**config.mk**
```make
export PLATFORM = ihp-sg13g2
export DESIGN_NAME = encoder4x2_rr
export DESIGN_NICKNAME = d
export VERILOG_FILES = /design/src/rtl/enc_pkg.sv /design/src/rtl/pri_sel4.sv /design/src/rtl/encoder4x2_rr.sv
export SDC_FILE = /design/constraint.sdc
export NUM_CORES = 1
export LEC_CHECK = 0
export BUFFER_PORTS_ARGS = -buffer_cell sg13g2_buf_2
export CORE_AREA = 17 17 80 83
export CTS_BUF_LIST = sg13g2_buf_16
export CTS_CLUSTER_DIAMETER = 150
export DETAILED_ROUTE_END_ITERATION = 8
export DIE_AREA = 0 0 97 100
export GPL_TIMING_DRIVEN = 1
export PLACE_DENSITY = 0.39
export SETUP_SLACK_MARGIN = 0.3
export SLEW_MARGIN = 15
export SYNTH_ARGS = -nofsm -noshare
export SYNTH_HDL_FRONTEND = slang
export SYNTH_HIERARCHICAL = 1
export SYNTH_SLANG_ARGS = --single-unit
```
**constraint.sdc**
```tcl
create_clock -name clk -period 1.7 [get_ports clk]
set_input_delay 0.255 -clock clk [delete_from_list [all_inputs] [get_ports clk]]
set_output_delay 0.255 -clock clk [all_outputs]
set_load 0.01 [all_outputs]
```
**src/rtl/enc_pkg.sv**
```systemverilog
// rtl/enc_pkg.sv - shared constants and state encoding for the 4-to-2 encoder
package enc_pkg;

  localparam bit ENC_FIXED = 1'b0;
  localparam bit ENC_RR    = 1'b1;

  localparam int ENC_N = 4;
  localparam int ENC_W = 2;

  typedef enum logic {
    S_IDLE = 1'b0,
    S_HOLD = 1'b1
  } enc_state_e;

endpackage

```
**src/rtl/pri_sel4.sv**
```systemverilog
// rtl/pri_sel4.sv - combinational 4-way priority select, fixed (high index wins) or rotating
module pri_sel4
  import enc_pkg::*;
(
  input  logic [ENC_N-1:0] D,
  input  logic [ENC_W-1:0] ptr,
  input  logic             rr,
  output logic [ENC_W-1:0] winner,
  output logic             any
);

  logic [ENC_N-1:0]   req;
  logic [ENC_W-1:0]   base;
  logic [2*ENC_N-1:0] dbl;
  logic [ENC_N-1:0]   rot;
  logic [ENC_W-1:0]   idx;
  logic [ENC_W-1:0]   pick;

  // Fixed mode reuses the lowest-first search on bit-reversed requests; ~pick undoes the reversal.
  always_comb begin
    req  = rr ? D : {D[0], D[1], D[2], D[3]};
    base = rr ? ptr : '0;
    dbl  = {req, req};
    rot  = dbl[base +: ENC_N];
    idx  = '0;
    for (int i = ENC_N - 1; i >= 0; i--) begin
      if (rot[i]) idx = i[ENC_W-1:0];
    end
    pick   = idx + base;
    winner = rr ? pick : ~pick;
    any    = |D;
  end

endmodule

```
**src/rtl/encoder4x2_rr.sv**
```systemverilog
// rtl/encoder4x2_rr.sv - registered 4-to-2 encoder with valid/ack hold and fixed or round-robin priority
module encoder4x2_rr
  import enc_pkg::*;
#(
  parameter bit RR = ENC_RR
) (
  input  logic             clk,
  input  logic             rst,
  input  logic             e,
  input  logic [ENC_N-1:0] D,
  input  logic             ack,
  output logic             A,
  output logic             B,
  output logic             V,
  output logic             Z
);

  enc_state_e       state_q, state_d;
  logic [ENC_W-1:0] code_q, code_d;
  logic [ENC_W-1:0] ptr_q, ptr_d;
  logic             z_q, z_d;
  logic [ENC_W-1:0] winner;
  logic             any;
  logic             slot_free;
  logic             cap;

  pri_sel4 u_sel (
    .D      (D),
    .ptr    (ptr_q),
    .rr     (RR),
    .winner (winner),
    .any    (any)
  );

  assign slot_free = (state_q == S_IDLE) || ack;
  assign cap       = e && any && slot_free;

  always_comb begin
    state_d = state_q;
    code_d  = code_q;
    ptr_d   = ptr_q;
    z_d     = z_q;

    case (state_q)
      S_IDLE: begin
        if (cap) begin
          code_d  = winner;
          state_d = S_HOLD;
        end
      end
      S_HOLD: begin
        // ack without a new capture releases the slot but leaves the old code visible
        if (ack) begin
          if (cap) code_d = winner;
          else     state_d = S_IDLE;
        end
      end
      default: state_d = S_IDLE;
    endcase

    if (e && slot_free) z_d = !any;
    if (cap && (RR == ENC_RR)) ptr_d = winner + 2'd1;
  end

  always_ff @(posedge clk) begin
    if (rst) begin
      state_q <= S_IDLE;
      code_q  <= '0;
      ptr_q   <= '0;
      z_q     <= 1'b0;
    end else begin
      state_q <= state_d;
      code_q  <= code_d;
      ptr_q   <= ptr_d;
      z_q     <= z_d;
    end
  end

  assign A = code_q[1];
  assign B = code_q[0];
  assign V = (state_q == S_HOLD);
  assign Z = z_q;

endmodule

```
## Yosys cells after proc, flatten, opt, wreduce, memory -nomap -nowiden

Index checks and enable logic that the tools add are counted.

- Flip-flop bits (word level): 6
- Word-level logic and storage cells: 25

- Multiplexer cells: 10
- Shift-type cells: 1
- Reductions and logical operators: 6
- Eq/ne operators: 1
- Bitwise logic cells: 1
- Add/subtract/negate cells: 2

Operators by type and width:

| operator | number |
|---|---|
| 2-bit 2-to-1 mux | 6 |
| 8-bit by 3-bit indexed part select with 4-bit output | 1 |
| 2-bit case mux with 2 select lines | 1 |
| 4-bit OR reduction | 1 |
| 1-bit logical AND | 3 |
| 2-bit by 1-bit adder with 2-bit output (second input constant) | 1 |
| 2-bit adder | 1 |
| 1-bit 2-to-1 mux | 2 |
| 2-bit != test (second input constant) | 1 |
| 1-bit case mux with 2 select lines | 1 |
| 1-bit logical NOT | 1 |
| 1-bit logical OR | 1 |
| 1-bit inverter | 1 |

## Logic depth before layout (Yosys ltp)

Gate-level depths: netlist (run 1).

- Depth after elaboration: 9
- Gate-level depth with buffers: 10
- Depth with buffers taken out: 9

## Cells and area by module

The synthesis (run 1) kept the hierarchy.

By module, submodules not included:

| module | cells an instance | sequential area each (um^2) | times used | area an instance (um^2) |
|---|---|---|---|---|
| encoder4x2_rr | 28 | 293.9 | 1 | 508.0 |
| pri_sel4 | 45 | 0.0 | 1 | 437.2 |

## Worst setup path before layout (run 1)

Ideal clock, no wire load.

- Kind: register to register
- From: register ptr_q[1]
- To: register ptr_q[1]
- Path slack: 431 ps
- Arrival time: 1146 ps
- Stages on the path, launching flop included: 9
- Path buffers: 0
- Cell sequence: dfrbpq_1 mux2_1 a221oi_1 a21oi_1 or2_1 nand3_1 xor2_1 nand4_1 a21oi_1

- Cells in the longest elaborated chain, start to end: 7

RTL lines:

| item | RTL line | text |
|---|---|---|
| start, declared | encoder4x2_rr.sv:20 | `logic [ENC_W-1:0] ptr_q, ptr_d;` |
| start signal, assigned | encoder4x2_rr.sv:74 | `ptr_q <= ptr_d;` |
| 8-bit by 3-bit indexed part select with 4-bit output (*) | pri_sel4.sv:24 | `rot = dbl[base +: ENC_N];` |
| 2-bit 2-to-1 mux (3 in a row) | pri_sel4.sv:27 | `if (rot[i]) idx = i[ENC_W-1:0];` |
| 2-bit 2-to-1 mux (*) | pri_sel4.sv:27 |  |
| 2-bit adder (*) | pri_sel4.sv:29 | `pick = idx + base;` |
| named net winner[0] | encoder4x2_rr.sv:22 | `logic [ENC_W-1:0] winner;` |
| 2-bit by 1-bit adder with 2-bit output (*) | encoder4x2_rr.sv:62 | `if (cap && (RR == ENC_RR)) ptr_d = winner + 2'd1;` |

Mark *: on every way through the listed nets, which the timed path passes. The rest lies on a longest branch.
A chain may end at the register's enable or synchronous reset.

## Worst setup path after layout (run 1)

- From: register ptr_q[0]
- To: register ptr_q[1]

- Cells in the longest elaborated chain, start to end: 7

RTL lines:

| item | RTL line |
|---|---|
| 8-bit by 3-bit indexed part select with 4-bit output | pri_sel4.sv:24 |
| 2-bit 2-to-1 mux (4 in a row) | pri_sel4.sv:27 |
| 2-bit adder (*) | pri_sel4.sv:29 |
| named net winner[0] | encoder4x2_rr.sv:22 |
| 2-bit by 1-bit adder with 2-bit output (*) | encoder4x2_rr.sv:62 |

Marked as above.

==> impl_results.md, run 1 <==
* CTS tree: done
* CTS H-tree depth at 1
* Slew HR at 0.926
* Worst Path Arrival at 1370 ps
* CP required at 1690 ps
* GR Layer Usage Metal2 at 0.0783
* CP startpoint kind: register
* Finished Core Util at 0.348
* Clk slew on worst S/H paths at 20 ps
* Max-fanout violation count at 0
* Pre-CTS setup slack at 141 ps
* P per Cell Area at around 480 nW/um^2
* Netlist Area Pre-Place at 945 um^2
* Netlist cell types at 23
* Commonest cells after routing, fill and taps aside: tiehi (14), buf_2 (12), o21ai_1 (11), a21oi_1 (8)
* Core Box Area at around 3800 um^2
* Post-Route WL at between 2000 and 2500 um
* Max frequency at around 720 MHz
* Tot Pwr at 0.633 mW
* Die H at roughly 100 um
* GR Util Metal4 at 0
* Avg Cell Area, Syn at 12.9 um^2
* Final Max Slew Viols at 0
* Clock power share at 0.491
* NetSw at 0.119 mW
* Flop pwr share at 0.344
* Min-delay src: rst
* Worst hold path type: primary input to register
* Most common cell after layout, fill and taps aside: tiehi
* ANT nets after route at 0
* RSZ-0062 raised after global routing: true
* Drt pass-1 iters at 4
* Synth Warn # at 4
* Diodes inserted at 0
* FF+latch area at approximately 300 um^2
* Sw Ratio at 0.187
* Final worst slack at 318 ps
* Gpl congestion at around 0.45
* Syn-to-layout area delta at 38.8%
* CTS buffer count at 3
* Pint at just over 0.5 mW
* Metal4 WL at 4 um
* IO buf count at 11
* Die Wd at 97 um
* Fin Setup TNS at 0 ps
* Clock Path Buffers at 2
* Vias per cell at 5.41
* Hold Vio Cnt, Final at 0
* Routed via count at 568
* Worst clock skew at 0.179 ps
* Share of cells above drive strength 1 at 0.219
* Final period util at 0.813
* Lkg Pwr at 159 nW
* GR peak layer: Metal2
* WL/cell at a little under 20 um
* VDD IR-drop max at 0.00234 V
* Max Fanout on Critical Path at 8
* CP Launch Point: ptr_q[0]
* CP Class: register to register
* Fin cells at 105
* Drt drc at 0
* Hold slack at 289 ps
* Post-synthesis register bit count at 6
* Largest net degree at the start of global routing at 9
* Setup violations, final at 0
* Slew @ Worst Pin at 186 ps
* Routed wl Metal3 at 800 um
* Top-Level Pins at 12
* Cell family with most CP delay: simple AND/OR/NAND/NOR gates
* Critical Path Max Stage Delay at 230 ps
* Die area at 9700 um^2
* Std cell rows at 16
* Net total in the final layout at between 100 and 150
* CP Cell Sequence: buf_8 > and2_1 > nor3_2 > a221oi_1 > a21oi_1 > nand3_1 > nand3_1 > xor2_1 > nand4_1 > a21oi_1
* Worst path bufs/invs at 1
* CP max-delay cell: dfrbpq_2
* Post-route cell area at 1310 um^2
* Metal2 Wirelength at roughly 1200 um
* RR Startpoint: ptr_q[0]
* Detailed placement HPWL at around 1500 um
* Root Driver: buf_16
* TAP cells at 0
* Seq/Total Area, Yosys at 0.311
* Area of the multi-input gates at about 580 um^2
* Number of global-route vias before repair at 582
* Worst Setup End Kind: register
* Placed inst area at ~1100 um^2
* Clock sinks at 6
* Worst skew pair latency at 120 ps
* Initial DRC count at 7
* Post-synth top area cell: dfrbpq_1
* Placed insts at 97
* Initial Utilization at 0.250
* Global route overflow at 0
* Metal3 Track Usage GR at 0.0452
* Share of the synthesized area in the top cell type at 0.311
* Synth top area cells: dfrbpq_1 (31%), o21ai_1 (11%), a21oi_1 (7.7%), nand4_1 (6.9%), buf_8 (5.0%)
* Initial antenna violation count at 0
* Logic pwr share at 0.165
* R2R Setup Slk at 320 ps
* Max-cap check violation count at 0
* Mapped Cells at 73
* Filler cells at 264
* First-pass GRT wire length at 3200 um
* Total GRT Usage at 0.0296
* Fin crit period at about 1400 ps
* Status: finished, final reports clean
[metal layers]
metal   up-vias  share of wire
Metal1      318              -
Metal4        0         0.0020
Metal3        4           0.40
Metal2      246           0.60
Metal5        -              0
[sequential cells by signal (all words and copies together) (netlist names)]
register and count:
ptr_q 2, Z 1, V 1, code_q 2
[what timing repair did]
item	CTS	global route
endpoints found under the setup margin	1	3
resized for setup	4	3
pin swaps	3	5
setup buffers	2	3
endpoints found under the hold margin	0	0
hold buffers	0	0
[path summary, 6_finish.rpt]
path / end / cells after the start
setup / recovery: ptr_q[1] / 10
hold / removal: code_q[1] / 2
setup reg to reg: ptr_q[1] / 10
hold reg to reg: Z / 2
[logic make-up (layout without fill, tap and decap cells)]
logic type / count (synthesis) / after routing / synth area share
muxes: 1 / 1 / 0.0192
and+or+nand+nor: 33 / 33 / 0.326
xor gates and xnor gates: 1 / 1 / 0.0154
other: 1 / 14 / 0.00768
DFF: 6 / 6 / 0.311
AOI/OAI and AO/OA: 23 / 23 / 0.236
buffers and inverters: 8 / 27 / 0.0845
[power groups by stage]
stage / Combinational (mW) / Sequential [mW] / Clock [mW]
after floorplan: 0.0719 / 0.215 / 0
after global placement: 0.0918 / 0.217 / 0
after detailed placement: 0.0902 / 0.217 / 0
after CTS: 0.0943 / 0.218 / 0.315
after global routing: 0.119 / 0.219 / 0.321
final: 0.105 / 0.218 / 0.310
[synth_stat cells, drive strengths merged]
library cell,number
or2,1
dfrbpq,6
mux2,1
a21oi,8
nor2,6
a221oi,2
xor2,1
o21ai,11
nor3,2
tiehi,1
and3,1
nand4,6
nand2b,5
nand3,4
inv,6
nor2b,3
buf,2
and2,1
a22oi,2
nand2,4
[layout make-up]
class,instances,area share
clock buffer,3,0.104
inverter,6,0.0249
multi-input combinational,58,0.438
sequential,6,0.227
tie,14,0.0775
timing repair buffer,18,0.129
[worst register-to-register path, stage by stage (launching register included)]
cell,delay [ps]
dfrbpq_2,230
buf_8,100
and2_1,100
nor3_2,40
a221oi_1,130
a21oi_1,110
nand3_1,70
nand3_1,150
xor2_1,120
nand4_1,120
a21oi_1,90
Note: power is estimated with default switching activity, not from simulation.
==> run 2, diff against run 1 <==
- clock period: 1.7 -> 1.4 ns (I/O delays scaled with it)
==> run 2 against run 1 <==
Effect of this change:
- sequential power grew 20%
- global-route usage is 0.16 points higher
- register-to-register slack got worse by 220 ps
- final cell count rose by 8.6%
- clock power rose by 24%
- largest power group unchanged
- worst setup slack worse by 220 ps
- clock skew about the same
==> impl_results.md, run 2 (synthesis gave the netlist of run 1 again) <==
* Status: finished, final reports clean
* Share of cells above drive strength 1 at 0.193
* Logic pwr share at 0.166
* Max Fanout on Critical Path at 5
* Worst path bufs/invs at 0
* Worst Path Arrival at about 1300 ps
* Die H at 100 um
* Finished Core Util at 0.358
* Drt pass-1 iters at 3
* Clock power share at 0.495
* Routed via count at 553
* Die Wd at between 90 and 100 um
* First-pass GRT wire length at 3160 um
* Top-Level Pins at 12
* Worst skew pair latency at 120 ps
* Placed insts at between 100 and 150
* Tot Pwr at around 0.77 mW
* FF+latch area at 298 um^2
* VDD IR-drop max at 0.00159 V
* Post-Route WL at 1940 um
* P per Cell Area at 573 nW/um^2
* Crit path top cell by count: a21oi_1
* Detailed placement HPWL at 1550 um
* Final period util at 0.932
* Vias per cell at 4.85
* ANT nets after route at 0
* Commonest cells after routing, fill and taps aside: tiehi (14), buf_2 (14), buf_1 (12), o21ai_1 (11), a21oi_1 (8)
* Initial DRC count at 30
* Flop pwr share at 0.339
* CTS H-tree depth at 1
* Fin Setup TNS at 0 ps
* Clock Path Buffers at 2
* Lkg Pwr at 157 nW
* Final Max Slew Viols at 0
* Biggest regs: code_q (2), ptr_q (2)
* CP max-delay cell: dfrbpq_2
* Area of the multi-input gates at 564 um^2
* Post-route cell area at 1350 um^2
* Worst Setup End Kind: register
* Initial antenna violation count at 0
* Max frequency at 766 MHz
* CTS buffer count at 3
* CP startpoint kind: register
* Pint at around 0.63 mW
* Root Driver: buf_16
* Worst clock skew at 0.642 ps
* Hold Vio Cnt, Final at 0
* Net total in the final layout at 123
* Placed inst area at roughly 1100 um^2
* IO buf count at 11
* Total GRT Usage at 0.0312
* Hold slack at approximately 240 ps
* # hold bufs at CTS at 0
* Core Box Area at around 3800 um^2
* Max-cap check violation count at 0
* Largest net degree at the start of global routing at 8
* RSZ-0062 raised after global routing: true
* Max-fanout violation count at 0
* Global route overflow at 0
* Fin crit period at 1310 ps
* CP required at between 1000 and 1500 ps
* Number of global-route vias before repair at 568
* Fin cells at 114
* Filler cells at 258
* Drt drc at 0
* Slew @ Worst Pin at between 200 and 250 ps
* Clk slew on worst S/H paths at 20 ps
* TAP cells at 0
* Final worst slack at 94.7 ps
* WL/cell at between 15 and 20 um
* Pre-CTS setup slack at between 0.02 and 0.03 ps
* Setup violations, final at 0
* Sw Ratio at 0.188
* CTS tree: done
* Worst hold path type: primary input to register
* CP Class: register to register
* NetSw at around 0.15 mW
* Die area at 9700 um^2
* Clock sinks at 6
* Gpl congestion at 0.457
* Std cell rows at 16
* Initial Utilization at 0.250
* Syn-to-layout area delta at 43.0%
* CP Cell Sequence: mux2_1 > a221oi_1 > a21oi_1 > or2_1 > nand3_1 > xor2_1 > nand4_1 > a21oi_1
* Cell family with most CP delay: compound AO/OA/AOI/OAI gates
* Critical Path Max Stage Delay at 200 ps
* Diodes inserted at 0
* Slew HR at 0.917
## run 2: routing by layer
metal / GRT usage / wire length [um]
Metal5: 0 / 0
Metal4: 0 / 0
Metal3: 0.0543 / 829
Metal2: 0.0730 / 1110
## run 2: area by class of cell
cell class / count / share of cell area
clock buffer: 3 / 0.101
multi-input combinational: 58 / 0.417
sequential: 6 / 0.220
tie: 14 / 0.0752
clock inverter: 1 / 0.00403
timing repair buffer: 26 / 0.158
inverter: 6 / 0.0242
## run 2: worst paths after layout
check / startpoint / end / slack (ps) / cells after the start
worst max register to register: ptr_q[1] / ptr_q[1] / 90 / 8
worst min register to register: Z / Z / 290 / 2
worst min-delay path: rst / code_q[1] / 240 / 2
worst max-delay path: ptr_q[1] / ptr_q[1] / 90 / 8
## run 2: worst reg2reg max path, stage delays in order (launching register included)
cell	delay (ps)
dfrbpq_2	200
mux2_1	180
a221oi_1	200
a21oi_1	130
or2_1	120
nand3_1	60
xor2_1	110
nand4_1	110
a21oi_1	80
## run 2: what timing repair did
| item | CTS | global route |
|---|---|---|
| setup buffers | 6 | 2 |
| setup endpoints to repair | 4 | 5 |
| pin swaps | 5 | 3 |
| gates cloned | 0 | 0 |
| gates resized for setup | 2 | 0 |
## run 2: power groups by stage
stage | sequential [mW] | clock [mW] | combinational, mW
after detailed placement | 0.266 | 0 | 0.113
after global routing | 0.265 | 0.399 | 0.146
final | 0.262 | 0.383 | 0.129
after global placement | 0.266 | 0 | 0.115
after floorplan | 0.262 | 0 | 0.0868
after CTS | 0.263 | 0.389 | 0.126
==> run 3, diff against run 2 <==
- SLEW_MARGIN: 15 -> not set
- clock period: 1.4 -> 1.59 ns (I/O delays scaled with it)
==> run 3 against run 2 <==
Effect of this change:
- final area is 5.9% lower
- clock-buffer cell count unchanged
- hold slack better by 28 ps
- power fell by 13%
- via count grew 1.1%
- clock skew about the same
- register-to-register slack gained 110 ps
- combinational power fell by 19%
- largest power group unchanged
==> impl_results.md, run 3 (synthesis gave the netlist of run 1 again) <==
* RSZ-0062 raised after global routing: true
* # hold bufs at CTS at 0
* Worst skew pair latency at 120 ps
* Vias per cell at 5.43
* Clock sinks at 6
* Max Fanout on Critical Path at 6
* Share of cells above drive strength 1 at 0.204
* Status: finished, final reports clean
* Std cell rows at 16
* Max frequency at 721 MHz
* Biggest regs: code_q (2), ptr_q (2)
* Initial antenna violation count at 0
* CTS tree: done
* Worst clock skew at 0.674 ps
* Core Box Area at 3770 um^2
* Final Max Slew Viols at 0
* Largest net degree at the start of global routing at 9
* CTS buffer count at 3
* CP required at 1580 ps
* Routed wl Metal3 at 761 um
* Worst hold stages at 2
* CP startpoint kind: register
* Hold slack at 266 ps
* Commonest cells after routing, fill and taps aside: tiehi (14), buf_2 (13), o21ai_1 (11), a21oi_1 (8)
* Setup violations, final at 0
* Most common cell after layout, fill and taps aside: tiehi
* Drt drc at 0
* Metal2 Wirelength at 1230 um
* Final period util at 0.872
* CTS H-tree depth at 1
* Clock Path Buffers at 2
* Lkg Pwr at 162 nW
* Die area at 9700 um^2
* Global route overflow at 0
* First-pass GRT wire length at approximately 3200 um
* Max-fanout violation count at 0
* Top-Level Pins at 12
* R2R Setup Slk at around 200 ps
* WL/cell at slightly below 20 um
* IO buf count at 11
* Slew @ Worst Pin at between 200 and 250 ps
* Clk slew on worst S/H paths at 20 ps
* Detailed placement HPWL at 1560 um
* Reg-to-reg critical path endpoint: ptr_q[1]
* Initial Utilization at 0.250
* Gpl congestion at 0.452
* Fin Setup TNS at 0 ps
* Slew HR at 0.911
* Syn-to-layout area delta at 34.5%
* Die Wd at about 97 um
* Worst Setup End Kind: register
* Die H at 100 um
* Fin crit period at between 1000 and 1500 ps
* Diodes inserted at 0
* TAP cells at 0
* Hold Vio Cnt, Final at 0
* Max-cap check violation count at 0
* Worst Path Arrival at 1380 ps
* Initial DRC count at 24
* P per Cell Area at ~530 nW/um^2
* Post-Route WL at about 2000 um
* Metal4 WL at around 27 um
* Total GRT Usage at 0.0306
* CP Launch Point: ptr_q[1]
* Number of global-route vias before repair at 569
* Worst Setup EP: ptr_q[1]
* Routed via count at 559
* Root Driver: buf_16
* ANT nets after route at 0
* Drt pass-1 iters at 4
* CP Class: register to register
* RR Startpoint: ptr_q[1]
* VDD IR-drop max at 0.00157 V
* Net total in the final layout at 113
* Reg2Reg Depth at 8
* Worst hold path type: primary input to register
[run 3: how the worst min path moves through the flow]
stage               start   endpoint  slack [ps]
floorplan               Z          Z         290
global placement        Z          Z         280
detailed placement      Z          Z         280
CTS                   rst  code_q[1]         260
global route          rst   ptr_q[1]         280
finish                rst  code_q[1]         270
[run 3: power breakdown]
part           switching, mW  total, mW  internal (mW)
combinational         0.0564      0.104         0.0473
clock                 0.0604      0.334          0.274
sequential           0.00894      0.232          0.223
total                  0.126      0.670          0.544
[run 3: critical path: stages, from the launching register on]
cell and delay [ps]:
dfrbpq_2 210, mux2_1 180, a221oi_1 230, a21oi_1 150, or2_1 130, nand3_1 70
xor2_1 120, nand4_1 110, a21oi_1 80
[run 3: metrics by stage]
stage	setup slack (ps)	std cells	utilization	cell area [um^2]	power (mW)
final	203	103	0.337	1270	0.670
after global routing	80.0	103	0.337	1270	0.697
after CTS	131	101	0.332	1250	0.671
after detailed placement	96.9	97	0.294	1110	0.330
after global placement	125	97	0.294	1110	0.330
after floorplan	321	86	-	1040	0.307
[run 3: final cells by class]
class                      instances  area (um^2)
fill                             259         2500
tie                               14          102
inverter                           6         32.7
sequential                         6          298
clock buffer                       3          136
multi-input combinational         58          564
timing repair buffer              16          140
[run 3: layer usage]
layer,up-vias,track usage,share of wire
Metal2,232,0.0852,0.61
Metal3,12,0.0437,0.38
Metal1,315,-,-
Metal5,-,0,0
Metal4,0,0,0.013
[run 3: what timing repair did]
action | in CTS | in global routing
pin swaps | 1 | 6
setup endpoints to repair | 3 | 4
setup buffers | 1 | 2
resized for setup | 1 | 2
